File: src/rtl/writeback_unit.sv
// Writeback stage for the IXU1/IXU2/LSU lanes.
// Registers each EX result into its WB lane, turns invalid, x0 and
// same-bundle WAW-losing lanes into bubbles, and holds the pipeline
// (o_stall) while a load waits for memory, with a sticky timeout flag.
//
// Ports:
//   clk, rst_n                      clock, synchronous active-low reset
//   i_ixu1_ex_* / i_ixu2_ex_*       integer lane valid, rd, result
//   i_lsu_ex_*                      LSU valid, rd, result, is_load
//   i_mem_rvalid, i_mem_rdata       load data return
//   o_ixu1_wb_* / o_ixu2_wb_*       registered WB rd and data
//   o_lsu_wb_*                      registered LSU WB rd, data, is_load
//   o_rf_we                         register-file write enables {lsu, ixu2, ixu1}
//   o_stall                         high while a load is outstanding
//   o_load_timeout                  sticky: a load was abandoned
module writeback_unit #(
    parameter int unsigned TIMEOUT = 255
) (
    input  logic        clk,
    input  logic        rst_n,
    input  logic        i_ixu1_ex_valid,
    input  logic [4:0]  i_ixu1_ex_rd,
    input  logic [31:0] i_ixu1_ex_result,
    input  logic        i_ixu2_ex_valid,
    input  logic [4:0]  i_ixu2_ex_rd,
    input  logic [31:0] i_ixu2_ex_result,
    input  logic        i_lsu_ex_valid,
    input  logic [4:0]  i_lsu_ex_rd,
    input  logic [31:0] i_lsu_ex_result,
    input  logic        i_lsu_ex_is_load,
    input  logic        i_mem_rvalid,
    input  logic [31:0] i_mem_rdata,
    output logic [4:0]  o_ixu1_wb_rd,
    output logic [31:0] o_ixu1_wb_data,
    output logic [4:0]  o_ixu2_wb_rd,
    output logic [31:0] o_ixu2_wb_data,
    output logic [4:0]  o_lsu_wb_rd,
    output logic [31:0] o_lsu_wb_data,
    output logic        o_lsu_wb_is_load,
    output logic [2:0]  o_rf_we,
    output logic        o_stall,
    output logic        o_load_timeout
);

    localparam int unsigned RW = 5;
    localparam int unsigned DW = 32;
    localparam int unsigned CW = 8;

    typedef enum logic [0:0] {
        ST_IDLE     = 1'b0,
        ST_WAIT_MEM = 1'b1
    } state_t;

    state_t          r_state;
    logic [CW-1:0]   r_cnt;
    logic [RW-1:0]   r_saved_rd;
    logic [RW-1:0]   r_ixu1_rd, r_ixu2_rd, r_lsu_rd;
    logic [DW-1:0]   r_ixu1_data, r_ixu2_data, r_lsu_data;
    logic            r_lsu_is_load;
    logic            r_stall;
    logic            r_timeout;

    state_t          w_nxt_state;
    logic [CW-1:0]   w_nxt_cnt;
    logic [CW-1:0]   w_cnt_inc;
    logic [RW-1:0]   w_nxt_saved_rd;
    logic [RW-1:0]   w_nxt_ixu1_rd, w_nxt_ixu2_rd, w_nxt_lsu_rd;
    logic [DW-1:0]   w_nxt_ixu1_data, w_nxt_ixu2_data, w_nxt_lsu_data;
    logic            w_nxt_lsu_is_load;
    logic            w_nxt_timeout;
    logic            w_ixu1_wr, w_ixu2_wr;
    logic [RW-1:0]   w_lsu_rd_eff;

    // Same-bundle WAW resolution: ixu1 beats ixu2 beats lsu; x0 never writes.
    always_comb begin
        w_ixu1_wr = i_ixu1_ex_valid && (i_ixu1_ex_rd != '0);
        w_ixu2_wr = i_ixu2_ex_valid && (i_ixu2_ex_rd != '0)
                    && !(w_ixu1_wr && (i_ixu1_ex_rd == i_ixu2_ex_rd));
        w_lsu_rd_eff = '0;
        if (i_lsu_ex_valid && (i_lsu_ex_rd != '0)
            && !(w_ixu1_wr && (i_ixu1_ex_rd == i_lsu_ex_rd))
            && !(w_ixu2_wr && (i_ixu2_ex_rd == i_lsu_ex_rd))) begin
            w_lsu_rd_eff = i_lsu_ex_rd;
        end
    end

    assign w_cnt_inc = r_cnt + CW'(1);

    // Next-state and next-output logic; every lane defaults to a bubble.
    always_comb begin
        w_nxt_state       = r_state;
        w_nxt_cnt         = r_cnt;
        w_nxt_saved_rd    = r_saved_rd;
        w_nxt_timeout     = r_timeout;
        w_nxt_ixu1_rd     = '0;
        w_nxt_ixu1_data   = '0;
        w_nxt_ixu2_rd     = '0;
        w_nxt_ixu2_data   = '0;
        w_nxt_lsu_rd      = '0;
        w_nxt_lsu_data    = '0;
        w_nxt_lsu_is_load = 1'b0;

        case (r_state)
            ST_IDLE: begin
                if (w_ixu1_wr) begin
                    w_nxt_ixu1_rd   = i_ixu1_ex_rd;
                    w_nxt_ixu1_data = i_ixu1_ex_result;
                end
                if (w_ixu2_wr) begin
                    w_nxt_ixu2_rd   = i_ixu2_ex_rd;
                    w_nxt_ixu2_data = i_ixu2_ex_result;
                end
                if (i_lsu_ex_valid && i_lsu_ex_is_load) begin
                    // A load that lost WAW is still waited for but writes nothing.
                    w_nxt_saved_rd = w_lsu_rd_eff;
                    w_nxt_cnt      = '0;
                    w_nxt_state    = ST_WAIT_MEM;
                end else if (w_lsu_rd_eff != '0) begin
                    w_nxt_lsu_rd   = w_lsu_rd_eff;
                    w_nxt_lsu_data = i_lsu_ex_result;
                end
            end
            ST_WAIT_MEM: begin
                if (i_mem_rvalid) begin
                    // Data beats a same-cycle timeout.
                    w_nxt_lsu_rd      = r_saved_rd;
                    w_nxt_lsu_data    = (r_saved_rd != '0) ? i_mem_rdata : '0;
                    w_nxt_lsu_is_load = 1'b1;
                    w_nxt_state       = ST_IDLE;
                end else if (w_cnt_inc == CW'(TIMEOUT)) begin
                    w_nxt_cnt     = w_cnt_inc;
                    w_nxt_timeout = 1'b1;
                    w_nxt_state   = ST_IDLE;
                end else begin
                    w_nxt_cnt = w_cnt_inc;
                end
            end
            default: begin
                w_nxt_state = ST_IDLE;
            end
        endcase
    end

    // State and output registers.
    always_ff @(posedge clk) begin
        if (!rst_n) begin
            r_state       <= ST_IDLE;
            r_cnt         <= '0;
            r_saved_rd    <= '0;
            r_ixu1_rd     <= '0;
            r_ixu1_data   <= '0;
            r_ixu2_rd     <= '0;
            r_ixu2_data   <= '0;
            r_lsu_rd      <= '0;
            r_lsu_data    <= '0;
            r_lsu_is_load <= 1'b0;
            r_stall       <= 1'b0;
            r_timeout     <= 1'b0;
        end else begin
            r_state       <= w_nxt_state;
            r_cnt         <= w_nxt_cnt;
            r_saved_rd    <= w_nxt_saved_rd;
            r_ixu1_rd     <= w_nxt_ixu1_rd;
            r_ixu1_data   <= w_nxt_ixu1_data;
            r_ixu2_rd     <= w_nxt_ixu2_rd;
            r_ixu2_data   <= w_nxt_ixu2_data;
            r_lsu_rd      <= w_nxt_lsu_rd;
            r_lsu_data    <= w_nxt_lsu_data;
            r_lsu_is_load <= w_nxt_lsu_is_load;
            r_stall       <= (w_nxt_state == ST_WAIT_MEM);
            r_timeout     <= w_nxt_timeout;
        end
    end

    assign o_ixu1_wb_rd     = r_ixu1_rd;
    assign o_ixu1_wb_data   = r_ixu1_data;
    assign o_ixu2_wb_rd     = r_ixu2_rd;
    assign o_ixu2_wb_data   = r_ixu2_data;
    assign o_lsu_wb_rd      = r_lsu_rd;
    assign o_lsu_wb_data    = r_lsu_data;
    assign o_lsu_wb_is_load = r_lsu_is_load;
    assign o_rf_we          = {r_lsu_rd != '0, r_ixu2_rd != '0, r_ixu1_rd != '0};
    assign o_stall          = r_stall;
    assign o_load_timeout   = r_timeout;

endmodule

File: config.mk
export PLATFORM = ihp-sg13g2
export DESIGN_NAME = writeback_unit
export DESIGN_NICKNAME = d
export VERILOG_FILES = /design/src/rtl/writeback_unit.sv
export SDC_FILE = /design/constraint.sdc
export NUM_CORES = 1
export LEC_CHECK = 0
export ABC_AREA = 0
export BUFFER_PORTS_ARGS = -buffer_cell sg13g2_buf_2
export CAP_MARGIN = 20
export CORE_ASPECT_RATIO = 0.9
export CORE_MARGIN = 20
export CORE_UTILIZATION = 40
export DETAILED_ROUTE_END_ITERATION = 8
export GPL_TIMING_DRIVEN = 0
export PLACE_DENSITY = 0.78
export RECOVER_POWER = 100
export SLEW_MARGIN = 25
export SYNTH_ARGS = -nofsm -noshare
export SYNTH_HDL_FRONTEND = slang
export SYNTH_SLANG_ARGS = --single-unit
File: constraint.sdc
create_clock -name clk -period 1.2 [get_ports clk]
set_clock_uncertainty 0.05 [all_clocks]
set_input_delay 0 -clock clk [delete_from_list [all_inputs] [get_ports clk]]
set_output_delay 0 -clock clk [all_outputs]
set_load 0.05 [all_outputs]
Word-level counts from Yosys, hierarchy flattened
Index checks and enable logic that the tools add are counted.

Register bits after elaboration: 127. Input port bits: 150. Output and inout bits: 117. Logic and storage cells: 68.

Add/sub/neg operators: 1. Equality and inequality tests: 6. Mux-type cells: 18. Bitwise operators: 5. Reduce and logical (&&, ||, !) cells: 27.

Operators by type and width (count): two-way mux 32 bit (4); one-hot mux 32 bit (2 select lines) (1); nonzero test 5 bit (8); two-way mux 5 bit (4); two-way mux 8 bit (2); one-hot mux 8 bit (2 select lines) (1); equality test 5 bit (3); logical AND 1 bit (10); one-hot mux 5 bit (2 select lines) (1); adder 8 x 1 -> 8 bit (second input constant) (1); equality test 8 bit (second input constant) (1); AND reduction 2 bit (3); OR reduction 3 bit (2); inverter 1 bit (5); two-way mux 1 bit (4); inequality test 2 bit (second input constant) (2); zero test 1 bit (3); AND reduction 3 bit (1); one-hot mux 1 bit (2 select lines) (1).

Depth between registers and ports, before layout
Gate-level depths: netlist of the first run.

Depth after elaboration: 13. Mapped depth: 8. Depth with buffers taken out: 5.

Worst setup path after synthesis of the first run
Ideal clock, no wire load.

Path kind: register to register. Start: reg o_stall (netlist name). End: reg r_lsu_data[10] (netlist: o_lsu_wb_data[10]). Arrival: 1152 ps. Setup slack: -119 ps. Cell stages (with the launch flop): 9. Clock period less this slack: 1319 ps. Path through: dfrbpq_1 buf_2 and3_1 buf_1 and2_1 buf_2 buf_1 and2_1 a21o_1.

RTL lines: end signal, assigned (line 168) `r_lsu_data <= w_nxt_lsu_data;`; end, declared (line 58) `logic [DW-1:0] r_ixu1_data, r_ixu2_data, r_lsu_data;`.

==> impl_results.md, run 1 <==
* CTS clock-pin slew for the worst setup and hold paths at 20 ps
* Crit path launch: o_stall$_SDFF_PN0_
* Die Ht at 184 um
* Simple-gate share of the synthesized area at 0.183
* Number of global-route vias before repair at roughly 5200
* Static leakage at 0.515 uW
* Pins over their fanout limit at 1
* Tapcells inserted at 0
* Clk Latency, worst-skew pair at approximately 360 ps
* DR pass1 iterations at 4
* Post-DP Area at 12600 sq um
* Max frequency at 842 MHz
* Initial Util at 0.412
* Critical path type: register to register
* H-tree level count at 5
* Pin count of the biggest net entering global routing at 17
* Reg power frac at 0.465
* Worst R2R Start: o_stall$_SDFF_PN0_
* Final-report max-slew violation count at 0
* Ports at 267
* Post-synthesis register bit count at 127
* Slew at the pin closest to its max-slew limit at 262 ps
* Sequential area share after synthesis at 0.680
* Compound-Gate Fraction of Synth Area at 0.0705
* Setup crit start kind: register
* Die W at 199 um
* Final net count at 1177
* CP max stage cell: dfrbpq_2
* Post-synthesis xor/xnor area fraction at 0.0270
* # setup viols final at 0
* WL final at 32000 um
* Peak VDD IR at 19700 uV
* Switch Pwr at 2340 uW
* Internal cell power at 10500 uW
* Metal3 routed WL at 13200 um
* R2r setup slk at 10 ps
* Metal4 WL at around 1300 um
* CTS tree: done
* Worst-case reg-to-reg path depth at 9
* GPL Wtd Cong at 0.568
* TritonCTS Sinks at approximately 130
* Number of buffers created by CTS at 49
* Clock buffer depth at 3
* Crit-path max cell delay at 200 ps
* Final Hold Viols at 0
* Area grow syn2layout at 83.5%
* MaxCap Viol Count at 0
* Full die area at around 37000 sq um
* Fraction of layout cells with a size suffix above 1 at 0.234
* Input/output buffers at 266
* Final hold slack at between 70 and 80 ps
* DRC violations left at 0
* Detail Placement HPWL at 19000 um
* Distinct cells, synth at 29
* Violated checks: fanout limit
* Crit-path cells: buf_16 > nor2b_2 > nand4_1 > a221oi_1 > buf_4 > buf_16 > buf_8 > buf_16 > a21o_1
* Fin area at 16800 sq um
* Clock power share at 0.440
* Syn Inst Count at 410
* Min Tclk post-route at 1190 ps
* # diodes at 0
* Switch share at 0.183
* Placeable Area at 22200 sq um
* Setup crit end kind: register
* Synth warn at 1
* Logic pwr share at 0.096
* First-pass GRT wire length at roughly 44000 um
* Metal2 wire length at 17500 um
* CP Buf/Inv Count at 5
* Routed vias at 5177
* Rel. slew slack at 0.896
* Total congestion overflow at 0
* Largest family of logic cells by synthesized area: simple AND/OR/NAND/NOR gates
* Drt initial violations at slightly above 300
* Worst EP arrival at 1390 ps
* CP Depth at 9
* Total GRT Usage at 0.111
* Worst Hold Class: primary input to register
* CP required at ~1400 ps
* CP Max Fanout at 8
* Finished Core Util at 0.756
* Synthesized area per cell at 22.3 sq um
* WL/cell at 31.1 um
* Post-route ant nets at 0
* Crit-path leading delay family: buffers and inverters
* Setup TNS at 0 ps
* R2r endpoint: o_lsu_wb_data[27]$_SDFF_PN0_
* Power Density at 764 nW/um^2
* Most Frequent Cell on Critical Path: buf_16
* RSZ-0062 raised after global routing: true
* CTS Root Cell: buf_8
* FP Rows at 37
* Initial antenna violation count at 0
* Status: finished with violations
* DR vias/cell at 5.04
* Post-synthesis mux area share at 0.00396
* Final Cycle Share at 0.990
* Crit path capture: o_lsu_wb_data[27]$_SDFF_PN0_
* Post-synthesis cell area at about 9200 sq um
==> synth_stat cells <==
master,number,area share
dfrbpq_1,127,0.68
and2_1,117,0.12
a21o_1,38,0.053
buf_1,12,0.0095
nor4_1,10,0.012
nand4_1,9,0.011
nor2b_1,9,0.0089
o21ai_1,9,0.0089
xor2_1,9,0.014
nand2b_1,8,0.0079
xnor2_1,8,0.013
buf_8,7,0.018
inv_1,7,0.0042
nand3_1,7,0.0069
nand2_1,6,0.0048
nor2_1,6,0.0048
a22oi_1,4,0.0047
a221oi_1,2,0.0032
and4_1,2,0.0032
buf_2,2,0.0020
mux2_1,2,0.0040
nor3_1,2,0.0020
a21oi_1,1,0.00099
and3_1,1,0.0014
and4_2,1,0.0018
buf_4,1,0.0016
nor3_2,1,0.0018
or2_1,1,0.00099
tiehi,1,0.00079
==> worst reg2reg max path: stages (launching register included) <==
cell      delay [ps]
dfrbpq_2         200
buf_16            80
nor2b_2           60
nand4_1          100
a221oi_1         120
buf_4            150
buf_16            80
buf_8             80
buf_16            70
a21o_1           110
==> layout make-up <==
cell class,count,area (sq um)
multi-input combinational,253,2630
inverter,7,38.1
sequential,127,6220
tie,127,922
fill,910,5430
buffer,19,330
timing repair buffer,443,5140
clock buffer,50,1510
clock inverter,1,5.44
==> metrics by stage <==
step / worst slack, ps / instances / power, uW
after floorplan: -0.849 / 536 / 6470
after global placement: -89.5 / 802 / 6810
after detailed placement: -618 / 820 / 6840
after CTS: 0.721 / 1023 / 12700
after global routing: -55.0 / 1027 / 13100
final: 12.5 / 1027 / 12800
==> kinds of logic after synthesis <==
kind of cell / after synthesis
AOI/OAI and AO/OA: 54
DFF: 127
xor gates and xnor gates: 17
other: 1
and+or+nand+nor: 180
muxes: 2
buffers and inverters: 29
==> flip-flops by register name (all words and copies together), names as in the netlist <==
register          flops
o_ixu1_wb_data       32
o_ixu2_wb_data       32
o_lsu_wb_data        32
r_cnt                 8
o_ixu1_wb_rd          5
o_ixu2_wb_rd          5
o_lsu_wb_rd           5
r_saved_rd            5
o_load_timeout        1
o_lsu_wb_is_load      1
o_stall               1
==> per-layer routing <==
| metal | global-route usage | vias to the layer above | share of wire |
|---|---|---|---|
| Metal1 | - | 2569 | - |
| Metal2 | 0.289 | 2438 | 0.55 |
| Metal3 | 0.163 | 164 | 0.41 |
| Metal4 | 0.00584 | 6 | 0.040 |
| Metal5 | 0 | - | 0.00044 |
==> cell usage in the layout (no fill, tap or decap), types with 9 or more instances in the layout <==
cell type,n
buf_4,10
tiehi,127
buf_16,23
buf_8,41
dfrbpq_1,126
o21ai_1,9
a21o_1,38
nand4_1,9
nor4_1,9
xor2_1,9
dlygate4sd3_1,150
buf_2,158
buf_1,130
and2_1,117
==> repair_timing <==
| action | CTS | global route |
|---|---|---|
| setup buffers | 4 | 5 |
| endpoints found under the hold margin | 126 | 0 |
| endpoints found under the setup margin | 114 | 79 |
| hold buffers | 150 | 0 |
| pin swaps | 6 | 21 |
| resized for setup | 43 | 15 |
==> how the worst min path moves through the flow <==
stage          slack, ps            startpoint  cells after the start                       endpoint
2_1_floorplan         40   i_ixu1_ex_result[0]                      1   o_ixu1_wb_data[0]$_SDFF_PP0_
3_3_place_gp         100  i_ixu1_ex_result[28]                      2  o_ixu1_wb_data[28]$_SDFF_PP0_
3_5_place_dp         100  i_ixu1_ex_result[13]                      2  o_ixu1_wb_data[13]$_SDFF_PP0_
4_1_cts               20        i_lsu_ex_valid                      5     r_saved_rd[4]$_SDFFE_PN0P_
5_1_grt               70       i_ixu2_ex_rd[3]                      5  o_ixu2_wb_data[29]$_SDFF_PP0_
6_report              70       i_ixu2_ex_rd[3]                      5     r_saved_rd[4]$_SDFFE_PN0P_
==> power groups by stage <==
stage	clock network (uW)	logic (uW)	registers (uW)
after detailed placement	0	840	6000
after floorplan	0	245	6220
final	5640	1230	5960
after CTS	5580	1190	5950
after global placement	0	818	5990
after global routing	5860	1290	5960
Power figures use the tool's default switching activity.
==> run 2, diff against run 1 <==
MAX_ROUTING_LAYER = Metal4   (was default)
==> run 2 against run 1 <==
Against the previous run:
- the run still ends with fanout limit unresolved
- maximum frequency shrank 0.83%
- final area stayed put
- clock power about the same
- critical path type unchanged
==> impl_results.md, run 2 (synthesis gave the netlist of run 1 again) <==
* Clock buffer depth at 3 (unchanged)
* Static leakage at 0.515 uW (unchanged)
* Placeable Area at 22200 sq um (unchanged)
* Final net count at 1177 (unchanged)
* Commonest non-fill, non-tap cell in the layout: buf_2
* CP required at 1400 ps (about the same)
* Peak VDD IR at 19700 uV (-0.15%)
* RSZ-0062 raised after global routing: true
* Placed cell count at 820 (unchanged)
* Status: finished with violations
* Die Ht at 184 um (unchanged)
* Total GRT Usage at 0.154 (+0.0427)
* Post-DP Area at 12600 sq um (unchanged)
* Die W at 199 um (unchanged)
* MaxCap Viol Count at 0 (unchanged)
* WL/cell at 31.1 um (about the same)
* Drt initial violations at 315 (+2.3%)
* Detail Placement HPWL at 19000 um (unchanged)
* WL final at 32000 um (about the same)
* CTS tree: done
* Pins over their fanout limit at 1 (unchanged)
* Power Density at 764 nW/um^2 (about the same)
* FP Rows at 37 (unchanged)
* Worst Hold Class: primary input to register
* Input/output buffers at 266 (unchanged)
* Tapcells inserted at 0 (unchanged)
* Number of global-route vias before repair at 5282 (+0.86%)
* Max frequency at 835 MHz (-0.83%)
* Worst EP arrival at 1390 ps (about the same)
* Final Hold Viols at 0 (unchanged)
* Slew at the pin closest to its max-slew limit at 275 ps (+12.9 ps)
* Ports at 267 (unchanged)
* # diodes at 0 (unchanged)
* Commonest non-fill, non-tap cells in the layout: 158 x buf_2, 150 x dlygate4sd3_1, 130 x buf_1
* Final-report max-slew violation count at 0 (unchanged)
* Fraction of layout cells with a size suffix above 1 at 0.234 (unchanged)
* Clk Latency, worst-skew pair at 360 ps (about the same)
* Rel. slew slack at 0.890 (-0.00513)
* Area grow syn2layout at 83.5% (unchanged)
* # setup viols final at 0 (unchanged)
* Min Tclk post-route at 1200 ps (+9.89 ps)
* TritonCTS Sinks at 127 (unchanged)
* GPL Wtd Cong at 0.710 (+25%)
* R2r setup slk at 3 ps (about the same)
* Finished Core Util at 0.756 (unchanged)
* DRC violations left at 0 (unchanged)
* CTS Root Cell: buf_8
* Initial antenna violation count at 0 (unchanged)
* DR vias/cell at 5.04 (-0.12%)
* Total congestion overflow at 0 (unchanged)
* Number of buffers created by CTS at 49 (unchanged)
* Full die area at 36600 sq um (unchanged)
* CTS clock-pin slew for the worst setup and hold paths at 20 ps (about the same)
* Violated checks: fanout limit
* Fin area at 16800 sq um (unchanged)
* First-pass GRT wire length at 43900 um (+0.43%)
* Setup crit start kind: register
* Routed vias at 5171 (-0.12%)
* Post-route ant nets at 0 (unchanged)
* Initial Util at 0.412 (unchanged)
* Final Cycle Share at 0.998 (+0.00824)
* H-tree level count at 5 (unchanged)
* DR pass1 iterations at 5 (+1)
* Fillcell total at 910 (unchanged)
* CP Max Fanout at 8 (unchanged)
* Pin count of the biggest net entering global routing at 17 (unchanged)
* Critical path type: register to register
* Setup crit end kind: register
* Total power at 12800 uW (about the same)
* Final non-filler cell total at 1027 (unchanged)
run 2: cell counts in the layout (fill, tap and decap cells not counted):
No cell type changed its count.
run 2: cell type report:
type                            instances  area, sq um  area share
Inverter                                7         38.1     0.00227
Sequential cell                       127         6220       0.371
Buffer                                 19          330      0.0197
Timing Repair Buffer                  443         5140       0.306
Clock buffer                           50         1510      0.0900
Multi-Input combinational cell        253         2630       0.156
Tie cell                              127          922      0.0549
Clock inverter                          1         5.44    0.000324
run 2: report_power, final:
part	internal, uW	switching, uW	total [uW]
clock	3960	1680	5640
combinational	605	623	1230
sequential	5920	38.2	5960
run 2: stage by stage:
step	hold slack, ps	worst slack (ps)	setup TNS (ps)
floorplan	36.5	-0.849	-25.5
global placement	100	-89.5	-2050
detailed placement	101	-618	-35280
CTS	22.7	0.721	0
global route	73.5	-55.0	-667
finish	72.1	2.63	0
run 2: worst paths after layout:
kind                                    from                            to  depth (start not counted)
setup reg to reg          o_stall$_SDFF_PN0_   o_lsu_wb_data[7]$_SDFF_PN0_                          8
hold / removal               i_ixu1_ex_valid  o_ixu1_wb_data[6]$_SDFF_PP0_                          6
hold reg to reg   r_saved_rd[4]$_SDFFE_PN0P_    r_saved_rd[4]$_SDFFE_PN0P_                          2
setup / recovery          o_stall$_SDFF_PN0_   o_lsu_wb_data[7]$_SDFF_PN0_                          8
run 2: timing repair:
item                       4_1_cts  5_1_grt
hold buffers                   150        0
hold endpoints to repair       126        0
setup endpoints to repair      114       79
gates resized for setup         43       15
pin swaps                        6       21
setup buffers                    4        5
run 2: worst max-delay path: stages (launching register included):
cell,delay (ps)
dfrbpq_2,200
buf_16,80
and3_2,150
and2_1,90
buf_4,110
buf_1,90
buf_4,120
and2_1,100
a21o_1,90
run 2: metal layers:
layer | wire length [um] | GRT usage | vias to the layer above
Metal2 | 17700 | 0.290 | 2437
Metal4 | 1170 | 0.00547 | 0
Metal5 | 0 | - | -
Metal3 | 13200 | 0.163 | 170
Metal1 | - | - | 2564
==> run 3, diff against run 2 <==
SETUP_SLACK_MARGIN = 0.5   (was default)
==> run 3 against run 2 <==
Against the previous run:
- the run ends with hold timing, fanout limit, setup timing unresolved
- maximum frequency fell by 19%
- global-route usage rose by 4.6 points
- combinational power rose by 27%
- first-iteration DRC count rose by 140%
- largest power group unchanged
- critical path depth rose by 2
- sequential power rose by 1%
- setup slack got worse by 270 ps
- non-clock buffer count rose by 29
- largest cell class is now buffers
- register-to-register slack got worse by 270 ps
- sequential cell count did not move
- count of clock-buffer cells in the layout rose by 4
==> impl_results.md, run 3 (synthesis gave the netlist of run 1 again) <==
* Status: finished with violations
* Violated checks: hold timing, fanout limit, setup timing
* Detail Placement HPWL at 19400 um (+2.0%)
* Die Ht at 184 um (unchanged)
* Worst EP arrival at 1660 ps (+270 ps)
* CTS clock-pin slew for the worst setup and hold paths at 30 ps (about the same)
* Metal4 WL at 6950 um (+490%)
* Worst R2R Start: o_stall$_SDFF_PN0_
* Worst-case reg-to-reg path depth at 10 (+2)
* Peak VDD IR at 22500 uV (+14%)
* Finished Core Util at 0.819 (+0.0630)
* Total GRT Usage at 0.200 (+0.0465)
* CTS Root Cell: buf_8
* Pin count of the biggest net entering global routing at 17 (unchanged)
* Clk Latency, worst-skew pair at 370 ps (about the same)
* Hold-fix buffers, CTS at 148 (-1.3%)
* # diodes at 0 (unchanged)
* Area grow syn2layout at 98.7%
* First-pass GRT wire length at 56200 um (+28%)
* Drt initial violations at 755 (+140%)
* GPL Wtd Cong at 0.708 (-0.31%)
* WL/cell at 46.6 um (+50%)
* Rel. slew slack at 0.874 (-0.0164)
* Placeable Area at 22200 sq um (unchanged)
* Max frequency at 680 MHz (-19%)
* Fin area at 18200 sq um (+8.3%)
* Critical path type: register to register
* Number of global-route vias before repair at 6113 (+16%)
* Input/output buffers at 266 (unchanged)
* Final-report max-slew violation count at 0 (unchanged)
* Metal2 wire length at 23500 um (+33%)
* Final Cycle Share at 1.23 (+0.228)
* Full die area at 36600 sq um (unchanged)
* Post-route ant nets at 0 (unchanged)
* R2r endpoint: o_lsu_wb_data[15]$_SDFF_PN0_
* Final Hold Viols at 1 (+1)
* Clock buffer depth at 3 (unchanged)
* Final hold slack at -102 ps (-174 ps)
* Setup crit start kind: register
* Total power at 13600 uW (+6.0%)
* Final worst slack at -271 ps (-274 ps)
* RSZ-0062 raised after global routing: true
* Commonest non-fill, non-tap cells in the layout: 163 x buf_2, 148 x dlygate4sd3_1, 127 x tiehi
* Slew at the pin closest to its max-slew limit at 316 ps (+41.1 ps)
* Final net count at 1206 (+2.5%)
* Pins over their fanout limit at 1 (unchanged)
* Crit path launch: o_stall$_SDFF_PN0_
* DR vias/cell at 6.19 (+23%)
* Fillcell total at 639 (-30%)
* Die W at 199 um (unchanged)
* CP required at 1390 ps (about the same)
* Worst Hold Class: primary input to register
* Fraction of layout cells with a size suffix above 1 at 0.366 (+0.132)
* Power Density at 747 nW/um^2 (-2.2%)
* Ports at 267 (unchanged)
* Tapcells inserted at 0 (unchanged)
* Commonest non-fill, non-tap cell in the layout: buf_2
* # setup viols final at 115 (+115)
* Post-DP Area at 12900 sq um (+1.8%)
* Highest metal used: Metal4
* Initial antenna violation count at 0 (unchanged)
* Total congestion overflow at 0 (unchanged)
* MaxCap Viol Count at 0 (unchanged)
* Number of buffers created by CTS at 49 (unchanged)
* Min Tclk post-route at 1470 ps (+274 ps)
* TritonCTS Sinks at 127 (unchanged)
* DRC violations left at 0 (unchanged)
* Setup Slack @ Placement at -572 ps (+46.2 ps)
* Crit path capture: o_lsu_wb_data[15]$_SDFF_PN0_
* DR pass1 iterations at 4 (-1)
* FP Rows at 37 (unchanged)
* R2r setup slk at -270 ps (-270 ps)
* H-tree level count at 5 (unchanged)
* Setup crit end kind: register
* WL final at 49400 um (+55%)
* CTS tree: done
* Initial Util at 0.412 (unchanged)
* Static leakage at 0.498 uW (-3.3%)
* CP Max Fanout at 8 (unchanged)
* Routed vias at 6566 (+27%)
* Metal3 routed WL at 19000 um (+44%)
[run 3: final cells by class]
class / instances / area (sq um) / area share
Buffer: 22 / 584 / 0.0321
Clock buffer: 54 / 1540 / 0.0847
Clock inverter: 1 / 5.44 / 0.000299
Inverter: 7 / 38.1 / 0.00209
Multi-Input combinational cell: 253 / 2690 / 0.148
Sequential cell: 127 / 6390 / 0.351
Tie cell: 127 / 922 / 0.0507
Timing Repair Buffer: 469 / 6030 / 0.331
[run 3: worst min path at each step]
stage | from | to | slack (ps) | depth (start not counted)
after floorplan | i_ixu1_ex_rd[0] | o_ixu1_wb_rd[0]$_SDFF_PP0_ | 40 | 1
after global routing | rst_n | o_lsu_wb_is_load$_SDFF_PN0_ | -100 | 3
after CTS | rst_n | o_lsu_wb_is_load$_SDFF_PN0_ | -120 | 3
after detailed placement | i_ixu2_ex_result[21] | o_ixu2_wb_data[21]$_SDFF_PP0_ | 100 | 2
final | rst_n | o_lsu_wb_is_load$_SDFF_PN0_ | -100 | 3
after global placement | i_ixu1_ex_result[27] | o_ixu1_wb_data[27]$_SDFF_PP0_ | 100 | 2
[run 3: metal layers]
metal	global-route usage	vias to the layer above
Metal5	-	-
Metal4	0.0294	0
Metal3	0.196	611
Metal2	0.376	3326
Metal1	-	2629
[run 3: stage by stage]
stage | setup TNS, ps | hold WS [ps] | std cells
after global placement | -1620 | 100 | 802
after floorplan | 0 | 36.5 | 536
after global routing | -24040 | -102 | 1060
final | -21510 | -102 | 1060
after detailed placement | -36070 | 101 | 820
after CTS | -1640 | -124 | 1039
[run 3: where the power goes]
group	internal (uW)	switching, uW	total [uW]
clock	4000	2010	6020
combinational	767	796	1560
sequential	5960	59.0	6020
[run 3: timing repair]
item                       4_1_cts  5_1_grt
pin swaps                       31       54
setup buffers                   16       21
resized for setup              331      100
setup endpoints to repair      243      244
hold endpoints to repair       126        1
[run 3: worst max-delay path, stage by stage (launching register included)]
cell,delay [ps]
dfrbpq_2,190
buf_8,80
buf_16,70
nor2b_2,60
nand4_1,190
a221oi_1,190
buf_4,170
buf_16,80
buf_16,70
buf_16,70
a21o_1,110
